===== src/rtl/bch_pkg.sv =====
// Shared GF(2^M) arithmetic and FSM state type for the parallel Chien search.
package bch_pkg;

  localparam int GF_MAX_M = 16;
  typedef logic [GF_MAX_M-1:0] gf_t;

  typedef enum logic [1:0] {
    ST_IDLE,
    ST_ITER,
    ST_DONE
  } state_t;

  // Shift-and-add multiply reduced by prim; operands must be below 2^m, m < GF_MAX_M.
  function automatic gf_t gf_mul(input gf_t a, input gf_t b, input gf_t prim, input int m);
    gf_t acc;
    gf_t sh;
    acc = '0;
    sh  = a;
    for (int i = 0; i < m; i++) begin
      if (b[i]) acc ^= sh;
      sh = sh << 1;
      if (sh[m]) sh ^= prim;
    end
    return acc;
  endfunction

  // alpha^(e mod 2^m-1); negative exponents wrap onto the multiplicative group.
  function automatic gf_t alpha_pow(input int e, input gf_t prim, input int m);
    int  q;
    int  r;
    gf_t v;
    q = (1 << m) - 1;
    r = e % q;
    if (r < 0) r += q;
    v = gf_t'(1);
    for (int i = 0; i < r; i++) v = gf_mul(v, gf_t'(2), prim, m);
    return v;
  endfunction

endpackage


===== src/rtl/bch_chien_lane.sv =====
// One Chien lane: evaluates sum_j R_j * alpha^(-j*LANE) and flags a zero sum.
module bch_chien_lane
  import bch_pkg::*;
#(
  parameter int         M    = 4,
  parameter int         T    = 3,
  parameter logic [M:0] PRIM = 5'b10011,
  parameter int         LANE = 0
) (
  input  logic [T*M-1:0] r,
  output logic           zero
);

  logic [M-1:0] term [T];
  logic [M-1:0] acc;

  for (genvar j = 0; j < T; j++) begin : g_term
    localparam gf_t K = alpha_pow(-j * LANE, gf_t'(PRIM), M);
    assign term[j] = M'(gf_mul(gf_t'(r[j*M +: M]), K, gf_t'(PRIM), M));
  end

  always_comb begin
    acc = '0;
    for (int j = 0; j < T; j++) acc ^= term[j];
  end

  assign zero = (acc == '0);

endmodule


===== src/rtl/bch_chien_par.sv =====
// Parallel Chien search: P positions per cycle, then a finalise cycle that
// settles the fail verdict before the result is presented.
module bch_chien_par
  import bch_pkg::*;
#(
  parameter int         M    = 4,
  parameter int         N    = 15,
  parameter int         T    = 3,
  parameter int         P    = 5,
  parameter logic [M:0] PRIM = 5'b10011
) (
  input  logic                   clk,
  input  logic                   rst_n,
  input  logic                   in_valid,
  output logic                   in_ready,
  input  logic [N-1:0]           received,
  input  logic [T*M-1:0]         locator,
  output logic                   out_valid,
  input  logic                   out_ready,
  output logic [N-1:0]           codeword,
  output logic [$clog2(N+1)-1:0] err_cnt,
  output logic                   fail
);

  localparam int C  = (N + P - 1) / P;
  localparam int CW = $clog2(N + 1);
  localparam int KW = (C > 1) ? $clog2(C + 1) : 1;

  state_t         state_q, state_d;
  logic [KW-1:0]  k_q;
  logic [T*M-1:0] r_q, r_step;
  logic [N-1:0]   recv_q, err_q, err_d;
  logic [CW-1:0]  cnt_q, deg_q, deg_in, hit_cnt;
  logic           lam0_zero_q, fail_q;
  logic [P-1:0]   zero, hits;
  logic           active, last;

  for (genvar j = 0; j < T; j++) begin : g_step
    localparam gf_t K = alpha_pow(-j * P, gf_t'(PRIM), M);
    assign r_step[j*M +: M] = M'(gf_mul(gf_t'(r_q[j*M +: M]), K, gf_t'(PRIM), M));
  end

  assign active = (state_q == ST_ITER) && (k_q < KW'(C));
  assign last   = (k_q == KW'(C - 1));

  // Lanes past the end of the word exist only in the last evaluation cycle.
  for (genvar p = 0; p < P; p++) begin : g_lane
    localparam logic TAIL = ((C - 1) * P + p) >= N;
    bch_chien_lane #(.M(M), .T(T), .PRIM(PRIM), .LANE(p)) u_lane (
      .r    (r_q),
      .zero (zero[p])
    );
    assign hits[p] = active & zero[p] & ~(last & TAIL);
  end

  // NOTE: every variable written in always_comb gets a default first so no latch is inferred.
  always_comb begin
    hit_cnt = '0;
    for (int p = 0; p < P; p++) hit_cnt += CW'(hits[p]);
    deg_in = '0;
    for (int j = 1; j < T; j++) if (locator[j*M +: M] != '0) deg_in = CW'(j);
  end

  // Hits from masked lanes are zero, so bits shifted beyond N carry no information.
  assign err_d = err_q | (N'(hits) << (k_q * P));

  always_comb begin
    state_d   = state_q;
    in_ready  = 1'b0;
    out_valid = 1'b0;
    case (state_q)
      ST_IDLE: begin
        in_ready = 1'b1;
        if (in_valid) state_d = ST_ITER;
      end
      ST_ITER: if (k_q == KW'(C)) state_d = ST_DONE;
      ST_DONE: begin
        out_valid = 1'b1;
        if (out_ready) state_d = ST_IDLE;
      end
      default: state_d = ST_IDLE;
    endcase
  end

  // NOTE: sequential state uses non-blocking assignments so all registers update together.
  always_ff @(posedge clk or negedge rst_n) begin
    if (!rst_n) begin
      state_q     <= ST_IDLE;
      k_q         <= '0;
      r_q         <= '0;
      recv_q      <= '0;
      err_q       <= '0;
      cnt_q       <= '0;
      deg_q       <= '0;
      lam0_zero_q <= 1'b0;
      fail_q      <= 1'b0;
    end else begin
      state_q <= state_d;
      case (state_q)
        ST_IDLE: if (in_valid) begin
          recv_q      <= received;
          r_q         <= locator;
          err_q       <= '0;
          cnt_q       <= '0;
          k_q         <= '0;
          deg_q       <= deg_in;
          lam0_zero_q <= (locator[M-1:0] == '0);
          fail_q      <= 1'b0;
        end
        ST_ITER: begin
          k_q <= k_q + 1'b1;
          if (active) begin
            r_q   <= r_step;
            err_q <= err_d;
            cnt_q <= cnt_q + hit_cnt;
          end else begin
            fail_q <= lam0_zero_q || (cnt_q != deg_q);
          end
        end
        default: ;
      endcase
    end
  end

  assign codeword = recv_q ^ err_q;
  assign err_cnt  = cnt_q;
  assign fail     = fail_q;

endmodule

===== config.mk =====
export PLATFORM = ihp-sg13g2
export DESIGN_NAME = bch_chien_par
export DESIGN_NICKNAME = d
export VERILOG_FILES = /design/src/rtl/bch_pkg.sv /design/src/rtl/bch_chien_lane.sv /design/src/rtl/bch_chien_par.sv
export SDC_FILE = /design/constraint.sdc
export NUM_CORES = 1
export LEC_CHECK = 0
export ABC_AREA = 1
export BUFFER_PORTS_ARGS = -buffer_cell sg13g2_buf_1
export CAP_MARGIN = 20
export CORE_ASPECT_RATIO = 1.25
export CORE_MARGIN = 17
export CORE_UTILIZATION = 45
export CTS_CLUSTER_SIZE = 6
export DETAILED_ROUTE_END_ITERATION = 10
export PLACE_DENSITY = 0.73
export SYNTH_ARGS = -nofsm -noshare
export SYNTH_HDL_FRONTEND = slang
export SYNTH_HIERARCHICAL = 1
export SYNTH_SLANG_ARGS = --single-unit

===== constraint.sdc =====
create_clock -name clk -period 2.1 [get_ports clk]
set_input_delay 0.42 -clock clk [delete_from_list [all_inputs] [get_ports clk]]
set_output_delay 0.42 -clock clk [all_outputs]
set_load 0.01 [all_outputs]

==> tab_implementation.tex, run 1 <==
\begin{tabular}{lr}
\hline
Metric & Value \\
\hline
\multicolumn{2}{l}{\textbf{Critical path}} \\
Highest-delay cell along the critical path & sg13g2\_dfrbpq\_1 \\
Largest incremental delay on the critical path & 200 ps \\
Cell repeated most along the worst path & sg13g2\_nand2\_2 \\
Critical register-to-register path endpoint & err\_cnt[3] \\
Worst R2R Path Depth & 19 \\
Startpoint type of the worst setup path & register \\
Reg-to-Reg Start & r\_q[11] \\
Crit path launch & r\_q[11] \\
Maximum fanout count along the critical path & 8 \\
Critical Path Sink Type & register \\
Classification of the worst setup path & reg2reg \\
Worst setup slack for register-to-register paths & 170 ps \\
Data required time at the worst endpoint & 2220 ps \\
Data arrival time of the critical path & 2050 ps \\
Cell breakdown of the critical path & buf\_2, xnor2\_1, xor2\_1, nand2\_1, nor2\_2, nand3\_1, nand2\_2, nand3\_1, nand2\_1, nand2\_2, nand3\_1, nand2\_2, nor2b\_2, nand2\_2, nand2\_2, nand2\_2, nand3\_1, nand2\_1, nor2b\_1 \\
\multicolumn{2}{l}{\textbf{CTS}} \\
Sinks on Clock Net & 54 \\
Later-pin clock latency in the skew report & roughly 240 ps \\
Hold Buf Count CTS & 0 \\
CTS root buffer & sg13g2\_buf\_4 \\
Clock-pin slew on the worst setup and hold paths & 50 ps \\
CTS tree & built \\
Clock H-tree levels & 3 \\
Longest Clk Path Bufs & 2 \\
Inserted Clock Buffers & 9 \\
\multicolumn{2}{l}{\textbf{Floorplan}} \\
Count of standard-cell rows & 35 \\
Count of pins on the block boundary & 53 \\
Total die area & around 0.025 mm² \\
Die Y & 171.4 µm \\
\# Taps & 0 \\
Starting utilization of the core area & 46.93\% \\
Area inside the core boundary & 0.01448 mm² \\
Width of the chip & 143.9 µm \\
\multicolumn{2}{l}{\textbf{Routing}} \\
Initial DRC count & about 170 \\
Count of vias placed by the detailed router & 3270 \\
Wirelength, routed & around 13000 µm \\
Drt first pass iters & 4 \\
Via-to-Cell Ratio & 5.524 \\
Routed length per placed instance & approximately 22 µm \\
\# DRC & 0 \\
Post-route antenna net violation count & 0 \\
\multicolumn{2}{l}{\textbf{Hold path}} \\
Cell depth of the worst min-delay path & 2 \\
Class of the tightest hold or removal check & reg2reg \\
Start point of the worst hold path & fail \\
Worst hold path endpoint & fail \\
\multicolumn{2}{l}{\textbf{Finish}} \\
Post-route design area & 0.007702 mm² \\
Core utilization of the finished layout & a little over half \\
Synthesis-to-layout area growth & 13.35\% \\
Final non-filler cell total & between 500 and 600 \\
Final-stage net count & 623 \\
Fraction of final layout cells with drive strength greater than 1 & 8.615\% \\
Antenna diode count & 0 \\
\multicolumn{2}{l}{\textbf{Placed design}} \\
Placer Congestion & 0.5255 \\
Detailed placer's ending HPWL & between 10000 and 15000 µm \\
Number of input and output port buffers inserted & 52 \\
Number of instances in the placed design & about 570 \\
Instance area at placement & 0.007454 mm² \\
\multicolumn{2}{l}{\textbf{Timing}} \\
Post-Route Setup TNS & 0 ps \\
Final period utilization & 91.97\% \\
Max-fanout violation count & 0 \\
Total setup violations reported at the end of the flow & 0 \\
Max-slew violations & 0 \\
Final critical delay including setup and external delays & 1931 ps \\
Max Freq & 0.5178 GHz \\
Setup clock skew after layout & 7.126 ps \\
Normalized max-slew margin & 89.69\% \\
Measured slew at the worst slew-check pin & around 260 ps \\
Final Hold Fails & 0 \\
\multicolumn{2}{l}{\textbf{Synthesis}} \\
Cell count after synthesis & just under 500 \\
Seq/Total Area, Yosys & 38.93\% \\
Total number of yosys warnings & 8 \\
Post-synth top area cell & sg13g2\_dfrbpq\_1 \\
Most area-consuming cells after synthesis & sg13g2\_dfrbpq\_1, sg13g2\_xnor2\_1, sg13g2\_nand2\_1, sg13g2\_xor2\_1, sg13g2\_inv\_1 \\
Post-synth net total & 513 \\
Syn avg cell area & 14.10 µm² \\
Area share of the leading cell type in the synthesized netlist & 38.93\% \\
Synth Flop Type & sg13g2\_dfrbpq\_1 \\
Post-synth top cells & sg13g2\_nand2\_1, sg13g2\_inv\_1, sg13g2\_xnor2\_1 \\
Mapped Area & 0.006795 mm² \\
Most common cell in the synthesized netlist & sg13g2\_nand2\_1 \\
Library cells used by synthesis & 26 \\
Flops \& latches, synth & 54 \\
\multicolumn{2}{l}{\textbf{Outcome}} \\
Outcome & finished, final reports clean \\
\multicolumn{2}{l}{\textbf{Job}} \\
Number of max-cap violations & 0 \\
\multicolumn{2}{l}{\textbf{Global routing}} \\
Wire length of the first global-routing pass & between 20000 and 25000 µm \\
Vias in the first global route & between 3000 and 4000 \\
Remaining global-route overflow & 0 \\
Global Route Usage Sum & 7.148\% \\
Largest net degree at the start of global routing & 9 \\
Initial antenna violation count & 0 \\
\hline
\end{tabular}
==> kinds of logic after synthesis <==
logic type | count (synthesis) | synth area share, %
and+or+nand+nor | 189 | 22.22
xor gates and xnor gates | 96 | 20.51
buffers and inverters | 72 | 6.542
AOI/OAI and AO/OA | 56 | 7.794
DFF | 54 | 38.93
muxes | 15 | 4.005
==> cells in the final DEF, fill, tap and decap left out, drive strengths merged <==
master and count:
a21o 2, a21oi 25, a22oi 5, buf 115, dfrbpq 54, inv 67, mux2 15, nand2 115
nand2b 8, nand3 20, nand4 2, nor2 34, nor2b 7, nor3 2, nor4 1, o21ai 24
xnor2 56, xor2 40
==> metrics by stage <==
stage,hold WS [ps],setup slack [ps]
after global placement,292.3,99.93
after CTS,301.8,11.53
final,301.9,168.7
after detailed placement,288.5,26.96
after floorplan,271.7,204.5
after global routing,322.0,-19.88
==> registers in the layout, summed over array words and instances (netlist names) <==
register,cells
fail,1
state_q,2
deg_q,2
recv_q,15
err_cnt,4
k_q,2
err_q,15
r_q,12
lam0_zero_q,1
==> worst max path at each step <==
stage                             to  cells past startpoint
after global placement    err_cnt[3]                     22
final                     err_cnt[3]                     19
after CTS                 err_cnt[3]                     22
after detailed placement  err_cnt[3]                     22
after global routing      err_cnt[3]                     19
after floorplan           err_cnt[3]                     22
==> timing repair <==
action | in CTS | in global routing
hold endpoints to repair | 0 | 0
setup buffers | 0 | 8
endpoints found under the setup margin | 0 | 4
gates resized for setup | 0 | 16
==> cell type report <==
cell class | instances | area, µm²
clock buffers | 9 | 130.6
inverters | 65 | 359.3
flip-flops and latches | 54 | 2654
fillers | 855 | 6777
multi-input cells | 356 | 3720
clock inverters | 2 | 10.89
repair buffers | 106 | 827.4
==> routing by layer <==
layer | track usage (%) | routed length [µm] | vias to the layer above | part of all wire (%)
Metal1 | - | - | 1770 | -
Metal2 | 19.00 | 7345 | 1447 | 58
Metal3 | 10.47 | 5196 | 53 | 41
Metal4 | 0 | 207 | 0 | 1.6
Metal5 | 0 | 0 | - | 0
==> critical path: cells and delay by family, from the launching register on <==
kind                      cells  cell delay [ps]
and+or+nand+nor              16             1260
xor gates and xnor gates      2              240
DFF                           1              200
buffers and inverters         1              150
Power of run 1 is left out: the tool's default activity adds up to more than one toggle a clock period on the data nets, which glitch-free logic cannot reach.
==> run 2: changes to the inputs <==
--- a/config.mk
+++ b/config.mk
@@ -10,10 +10,10 @@
 export CAP_MARGIN = 20
 export CORE_ASPECT_RATIO = 1.25
 export CORE_MARGIN = 17
-export CORE_UTILIZATION = 45
+export CORE_UTILIZATION = 55
 export CTS_CLUSTER_SIZE = 6
 export DETAILED_ROUTE_END_ITERATION = 10
-export PLACE_DENSITY = 0.73
+export PLACE_DENSITY = 0.74
 export SYNTH_ARGS = -nofsm -noshare
 export SYNTH_HDL_FRONTEND = slang
 export SYNTH_HIERARCHICAL = 1
==> run 2 against run 1 <==
  * Count of clock-buffer cells in the layout is the same
  * Clock skew grew 3.1 ps
  * Design area shrank 0.73%
  * Final cell count down 1.0%
  * Fmax up 0.98%
  * Via count decreased by 0.40%
  * Global-route usage rose by 1.2 points
  * Critical path type unchanged
  * Critical endpoint unchanged
  * Largest cell class unchanged
==> tab_implementation.tex, run 2 (synthesis gave the netlist of run 1 again) <==
\begin{tabular}{lr}
\hline
Metric & Value \\
\hline
\multicolumn{2}{l}{\textbf{Critical path}} \\
Reg-to-Reg Start & r\_q[10] \\
Crit path launch & r\_q[10] \\
Cell repeated most along the worst path & sg13g2\_nand2\_2 \\
Startpoint type of the worst setup path & register \\
Buffering stage count on the worst path with inverters included & 2 (+1) \\
Worst R2R Path Depth & 19 (unchanged) \\
Critical Path Sink Type & register \\
Largest incremental delay on the critical path & 250 ps (+50 ps) \\
Dominant delay contributor by cell family on the critical path & simple AND/OR/NAND/NOR gates \\
Classification of the worst setup path & reg2reg \\
Critical register-to-register path endpoint & err\_cnt[3] \\
Worst setup slack for register-to-register paths & 190 ps (+20 ps) \\
End point of the critical path & err\_cnt[3] \\
Maximum fanout count along the critical path & 6 (-2) \\
Cell breakdown of the critical path & buf\_1, inv\_1, xnor2\_1, nand2\_1, nor2\_1, nand3\_1, nand2\_2, nand3\_1, nand2\_1, nand2\_2, nand3\_1, nand2\_2, nor2b\_2, nand2\_2, nand2\_2, nand2\_2, nand3\_1, nand2\_1, nor2b\_1 \\
Data arrival time of the critical path & 2030 ps (-20 ps) \\
Data required time at the worst endpoint & 2210 ps (about the same) \\
Highest-delay cell along the critical path & sg13g2\_dfrbpq\_2 \\
Total number of cells along the worst setup path & 19 (unchanged) \\
\multicolumn{2}{l}{\textbf{Finish}} \\
Largest regs & err\_q: 15 flops, recv\_q: 15 flops, r\_q: 12 flops \\
Synthesis-to-layout area growth & 12.52\% \\
Commonest cells after routing, fill and taps aside & sg13g2\_nand2\_1, sg13g2\_buf\_1, sg13g2\_inv\_1 \\
Fraction of final layout cells with drive strength greater than 1 & 7.850\% (-0.77 points) \\
Antenna diode count & 0 (unchanged) \\
Final-stage net count & 617 (-0.96\%) \\
Most common cell after layout, fill and taps aside & sg13g2\_nand2\_1 \\
\multicolumn{2}{l}{\textbf{Floorplan}} \\
Starting utilization of the core area & 56.81\% (+9.9 points) \\
Die Y & 158.3 µm (-7.7\%) \\
\# Taps & 0 (unchanged) \\
Count of pins on the block boundary & 53 (unchanged) \\
Total die area & 0.02112 mm² (-14\%) \\
Area inside the core boundary & 0.01196 mm² (-17\%) \\
Count of standard-cell rows & 32 (-8.6\%) \\
Width of the chip & 133.4 µm (-7.3\%) \\
\multicolumn{2}{l}{\textbf{Job}} \\
Number of max-cap violations & 0 (unchanged) \\
\multicolumn{2}{l}{\textbf{Hold path}} \\
Class of the tightest hold or removal check & reg2reg \\
\multicolumn{2}{l}{\textbf{CTS}} \\
CTS tree & built \\
Inserted Clock Buffers & 9 (unchanged) \\
CTS root buffer & sg13g2\_buf\_4 \\
Hold Buf Count CTS & 0 (unchanged) \\
Later-pin clock latency in the skew report & 240 ps (about the same) \\
Sinks on Clock Net & 54 (unchanged) \\
Clock H-tree levels & 3 (unchanged) \\
Clock-pin slew on the worst setup and hold paths & 50 ps (about the same) \\
Longest Clk Path Bufs & 2 (unchanged) \\
\multicolumn{2}{l}{\textbf{Global routing}} \\
Largest net degree at the start of global routing & 9 (unchanged) \\
Remaining global-route overflow & 0 (unchanged) \\
Initial antenna violation count & 0 (unchanged) \\
Wire length of the first global-routing pass & 19960 µm (-2.3\%) \\
Global Route Usage Sum & 8.365\% (+1.2 points) \\
Vias in the first global route & 3179 (-4.0\%) \\
\multicolumn{2}{l}{\textbf{Timing}} \\
Final critical delay including setup and external delays & 1913 ps (-18.76 ps) \\
Normalized max-slew margin & 90.16\% (+0.47 points) \\
Post-Route Setup TNS & 0 ps (unchanged) \\
Max Freq & 0.5229 GHz (+0.98\%) \\
Total setup violations reported at the end of the flow & 0 (unchanged) \\
Final period utilization & 91.07\% (-0.89 points) \\
Max-fanout violation count & 0 (unchanged) \\
Setup clock skew after layout & 10.18 ps (+3.058 ps) \\
Max-slew violations & 0 (unchanged) \\
Measured slew at the worst slew-check pin & 246.7 ps (-11.83 ps) \\
Unrepaired setup endpoints after global routing & false \\
Final Hold Fails & 0 (unchanged) \\
\multicolumn{2}{l}{\textbf{Routing}} \\
\# DRC & 0 (unchanged) \\
Via-to-Cell Ratio & 5.558 (+0.62\%) \\
Metal4 Wirelength & 623 µm (+200\%) \\
Total length of routed Metal3 wires & 4582 µm (-12\%) \\
Drt first pass iters & 4 (unchanged) \\
Routed length per placed instance & 21.20 µm (-1.5\%) \\
Initial DRC count & 235 (+35\%) \\
Max layer used & Metal4 \\
Count of vias placed by the detailed router & 3257 (-0.40\%) \\
Post-route antenna net violation count & 0 (unchanged) \\
WL Metal2 & 7220 µm (-1.7\%) \\
Wirelength, routed & 12430 µm (-2.5\%) \\
\multicolumn{2}{l}{\textbf{Outcome}} \\
Outcome & finished, final reports clean \\
\multicolumn{2}{l}{\textbf{Placed design}} \\
Number of input and output port buffers inserted & 52 (unchanged) \\
Detailed placer's ending HPWL & 10070 µm (-2.4\%) \\
Placer Congestion & 0.5121 (-2.5\%) \\
\hline
\end{tabular}
run 2: per-stage QoR:
stage | std cells | hold slack (ps) | utilization [%] | worst slack [ps] | instance area [µm²]
6_report | 586 | 301.4 | 63.93 | 187.4 | 7646
3_5_place_dp | 571 | 287.8 | 62.15 | 117.7 | 7434
5_1_grt | 586 | 320.2 | 63.93 | 0.4721 | 7646
2_1_floorplan | 482 | 271.7 | - | 204.5 | 6795
3_3_place_gp | 571 | 291.4 | 62.15 | 182.8 | 7434
4_1_cts | 582 | 306.2 | 63.33 | 68.70 | 7575
run 2: tightest hold or removal path, cell delays in order, from the launching register on:
cell	delay, ps
sg13g2_dfrbpq_1	190
sg13g2_a21oi_1	50
sg13g2_nor2_1	30
run 2: what timing repair did:
| action | CTS | global route |
|---|---|---|
| setup endpoints to repair | 0 | 3 |
| setup buffers | 0 | 4 |
| resized for setup | 0 | 15 |
run 2: cell type report:
type / count / area, µm²
Clock buffer: 9 / 130.6
Fill cell: 667 / 4315
Multi-Input combinational cell: 356 / 3712
Timing Repair Buffer: 100 / 771.1
Clock inverter: 2 / 10.89
Sequential cell: 54 / 2662
Inverter: 65 / 359.3
run 2: worst min path at each step:
stage               slack [ps]      start         to  depth (start not counted)
finish                     300   err_q[9]   err_q[9]                          2
global route               320  err_q[13]  err_q[13]                          2
CTS                        310  err_q[12]  err_q[12]                          2
detailed placement         290  err_q[10]  err_q[10]                          2
global placement           290       fail       fail                          2
floorplan                  270  err_q[10]  err_q[10]                          2
run 2: metal layers:
metal | up-vias | global-route usage, %
Metal2 | 1425 | 24.24
Metal5 | - | 0
Metal4 | 0 | 0.2047
Metal3 | 82 | 10.85
Metal1 | 1750 | -
Power of run 2 is left out for the same reason.
==> run 3: changes to the inputs <==
--- a/config.mk
+++ b/config.mk
@@ -5,7 +5,6 @@
 export SDC_FILE = /design/constraint.sdc
 export NUM_CORES = 1
 export LEC_CHECK = 0
-export ABC_AREA = 1
 export BUFFER_PORTS_ARGS = -buffer_cell sg13g2_buf_1
 export CAP_MARGIN = 20
 export CORE_ASPECT_RATIO = 1.25
@@ -13,7 +12,7 @@
 export CORE_UTILIZATION = 55
 export CTS_CLUSTER_SIZE = 6
 export DETAILED_ROUTE_END_ITERATION = 10
-export PLACE_DENSITY = 0.74
+export PLACE_DENSITY = 0.75
 export SYNTH_ARGS = -nofsm -noshare
 export SYNTH_HDL_FRONTEND = slang
 export SYNTH_HIERARCHICAL = 1
==> run 3 against run 2 <==
  * Critical path depth is 5 lower
  * Die area down 7.0%
  * Critical endpoint is now err_cnt[2]
  * Hold slack worse by 4.3 ps
  * Count of clock-buffer cells in the layout grew 5
  * Area after synthesis shrank 9.2%
  * Largest cell class unchanged
  * Clock skew shrank 1.0 ps
==> tab_implementation.tex, run 3 <==
\begin{tabular}{lr}
\hline
Metric & Value \\
\hline
\multicolumn{2}{l}{\textbf{Outcome}} \\
Outcome & finished, final reports clean \\
\multicolumn{2}{l}{\textbf{Critical path}} \\
Worst R2R Path Depth & 14 (-5) \\
Worst setup slack for register-to-register paths & 4 ps (-180 ps) \\
Startpoint type of the worst setup path & register \\
Crit path launch & r\_q[4] \\
Data arrival time of the critical path & 2220 ps (+190 ps) \\
Critical Path Sink Type & register \\
Maximum fanout count along the critical path & 3 (-3) \\
Reg-to-Reg Start & r\_q[4] \\
Data required time at the worst endpoint & 2230 ps (+20 ps) \\
Critical register-to-register path endpoint & err\_cnt[2] \\
Classification of the worst setup path & reg2reg \\
\multicolumn{2}{l}{\textbf{Hold path}} \\
Worst hold path endpoint & fail \\
Cell depth of the worst min-delay path & 2 (unchanged) \\
Class of the tightest hold or removal check & reg2reg \\
Start point of the worst hold path & fail \\
\multicolumn{2}{l}{\textbf{Finish}} \\
Commonest cells after routing, fill and taps aside & sg13g2\_buf\_1, sg13g2\_xnor2\_1, sg13g2\_dfrbpq\_1 \\
Most common cell after layout, fill and taps aside & sg13g2\_buf\_1 \\
Final-layout fill cell count & 556 (-17\%) \\
Final non-filler cell total & 479 (-18\%) \\
Fraction of final layout cells with drive strength greater than 1 & 9.603\% (+1.8 points) \\
Largest regs & err\_q: 15 flops, recv\_q: 15 flops, r\_q: 12 flops \\
Core utilization of the finished layout & 66.96\% (+3.0 points) \\
Synthesis-to-layout area growth & 15.73\% \\
Final-stage net count & 505 (-18\%) \\
Antenna diode count & 0 (unchanged) \\
\multicolumn{2}{l}{\textbf{Synthesis}} \\
Seq/Total Area, Yosys & 42.86\% (+3.9 points) \\
Most area-consuming cells after synthesis & sg13g2\_dfrbpq\_1, sg13g2\_xnor2\_1, sg13g2\_xor2\_1, sg13g2\_mux2\_1, sg13g2\_nor2\_1 \\
Cell count after synthesis & 356 (-26\%) \\
Area share of the leading cell type in the synthesized netlist & 42.86\% (+3.9 points) \\
Total number of yosys warnings & 8 (unchanged) \\
Post-synth top cells & sg13g2\_xnor2\_1, sg13g2\_dfrbpq\_1, sg13g2\_xor2\_1 \\
Mapped Area & 0.006173 mm² (-9.2\%) \\
Syn avg cell area & 17.34 µm² (+23\%) \\
Flops \& latches, synth & 54 (unchanged) \\
Post-synth net total & 387 (-25\%) \\
Library cells used by synthesis & 34 (+31\%) \\
Most common cell in the synthesized netlist & sg13g2\_xnor2\_1 \\
Post-synth top area cell & sg13g2\_dfrbpq\_1 \\
Synth Flop Type & sg13g2\_dfrbpq\_1 \\
\multicolumn{2}{l}{\textbf{Routing}} \\
Initial DRC count & 175 (-26\%) \\
Routed length per placed instance & 24.34 µm (+15\%) \\
WL Metal2 & 6771 µm (-6.2\%) \\
Count of vias placed by the detailed router & 2848 (-13\%) \\
Total length of routed Metal3 wires & 4330 µm (-5.5\%) \\
Max layer used & Metal4 \\
Metal4 Wirelength & 556 µm (-11\%) \\
Via-to-Cell Ratio & 5.946 (+7.0\%) \\
Post-route antenna net violation count & 0 (unchanged) \\
Wirelength, routed & 11660 µm (-6.2\%) \\
Drt first pass iters & 4 (unchanged) \\
\# DRC & 0 (unchanged) \\
\multicolumn{2}{l}{\textbf{CTS}} \\
Clock H-tree levels & 3 (unchanged) \\
Inserted Clock Buffers & 9 (unchanged) \\
Later-pin clock latency in the skew report & 240 ps (about the same) \\
CTS root buffer & sg13g2\_buf\_4 \\
Hold Buf Count CTS & 0 (unchanged) \\
Longest Clk Path Bufs & 2 (unchanged) \\
Sinks on Clock Net & 54 (unchanged) \\
CTS tree & built \\
Clock-pin slew on the worst setup and hold paths & 50 ps (about the same) \\
\multicolumn{2}{l}{\textbf{Timing}} \\
Max-slew violations & 0 (unchanged) \\
Total setup violations reported at the end of the flow & 0 (unchanged) \\
Max Freq & 0.4770 GHz (-8.8\%) \\
Final period utilization & 99.82\% (+8.7 points) \\
Final Hold Fails & 0 (unchanged) \\
Final critical delay including setup and external delays & 2096 ps (+183.7 ps) \\
Max-fanout violation count & 0 (unchanged) \\
Setup clock skew after layout & 9.142 ps (-1.042 ps) \\
Unrepaired setup endpoints after global routing & true \\
Measured slew at the worst slew-check pin & 365.6 ps (+118.9 ps) \\
Post-Route Setup TNS & 0 ps (unchanged) \\
Normalized max-slew margin & 85.42\% (-4.7 points) \\
\multicolumn{2}{l}{\textbf{Placed design}} \\
Detailed placer's ending HPWL & 9141 µm (-9.3\%) \\
Number of input and output port buffers inserted & 52 (unchanged) \\
Placer Congestion & 0.4839 (-5.5\%) \\
Number of instances in the placed design & 444 (-22\%) \\
\multicolumn{2}{l}{\textbf{Floorplan}} \\
Count of standard-cell rows & 30 (-6.3\%) \\
Die Y & 152.4 µm (-3.7\%) \\
Starting utilization of the core area & 57.86\% (+1.0 points) \\
Width of the chip & 128.8 µm (-3.5\%) \\
Total die area & 0.01963 mm² (-7.0\%) \\
Area inside the core boundary & 0.01067 mm² (-11\%) \\
\# Taps & 0 (unchanged) \\
Count of pins on the block boundary & 53 (unchanged) \\
\multicolumn{2}{l}{\textbf{Global routing}} \\
Wire length of the first global-routing pass & 18330 µm (-8.2\%) \\
Remaining global-route overflow & 0 (unchanged) \\
Global Route Usage Sum & 8.287\% (-0.078 points) \\
Initial antenna violation count & 0 (unchanged) \\
Largest net degree at the start of global routing & 9 (unchanged) \\
Vias in the first global route & 2867 (-9.8\%) \\
\multicolumn{2}{l}{\textbf{Job}} \\
Number of max-cap violations & 0 (unchanged) \\
\hline
\end{tabular}
run 3: changes by cell type after synthesis, sizes merged, moves of 6 or more:
cell   change
nand2     -99
inv       -47
mux2      +13
nand3     -10
a22oi      +8
xor2       -8
a21oi      -7
buf        +7
and2       +6
nor3       +6
run 3: through the flow:
step           instance area (µm²)  hold WS, ps  worst slack, ps
4_1_cts                       7042        296.1           -3.135
6_report                      7143        297.2            3.734
2_1_floorplan                 6183        270.1            35.69
5_1_grt                       7143        322.3           -149.2
3_5_place_dp                  6788        282.0           -70.87
3_3_place_gp                  6788        281.9           -37.76
run 3: cell families after synthesis:
family,Yosys count,share of synthesized area [%]
and+or+nand+nor,95,13.73
xor gates and xnor gates,89,20.93
AOI/OAI and AO/OA,58,9.487
DFF,54,42.86
buffers and inverters,32,4.674
muxes,28,8.319
run 3: area by class of cell:
class	count	area (µm²)	share of cell area, %
Multi-Input combinational cell	270	3246	45.44
Clock buffer	14	166.9	2.337
Sequential cell	54	2654	37.16
Inverter	18	97.98	1.372
Clock inverter	2	10.89	0.1524
Timing Repair Buffer	121	967.1	13.54
run 3: routing by layer:
metal | track usage (%) | vias to the layer above
Metal1 | - | 1484
Metal5 | 0 | -
Metal4 | 0.2295 | 0
Metal2 | 22.44 | 1276
Metal3 | 11.51 | 88
run 3: critical path: stages, from the launching register on:
cell             delay, ps
sg13g2_dfrbpq_2        210
sg13g2_xnor2_1         110
sg13g2_xnor2_1         160
sg13g2_mux2_2          220
sg13g2_a221oi_1        180
sg13g2_nor3_2           90
sg13g2_buf_2           100
sg13g2_nor4_2          130
sg13g2_nor2b_1          60
sg13g2_o21ai_1         120
sg13g2_buf_1           110
sg13g2_nand3_1          90
sg13g2_a22oi_1         110
sg13g2_xnor2_1         120
sg13g2_mux2_1          170
run 3: worst max path at each step:
stage	depth (start not counted)	end
finish	14	err_cnt[2]
global placement	13	err_cnt[2]
detailed placement	13	err_cnt[2]
global route	13	err_cnt[2]
CTS	14	err_cnt[2]
floorplan	13	err_cnt[2]
run 3: timing repair:
action | in CTS | in global routing
hold endpoints to repair | 0 | 0
pin swaps | 8 | 19
gates resized for setup | 4 | 3
setup endpoints to repair | 3 | 3
setup buffers | 9 | 10
Power of run 3 is left out for the same reason.
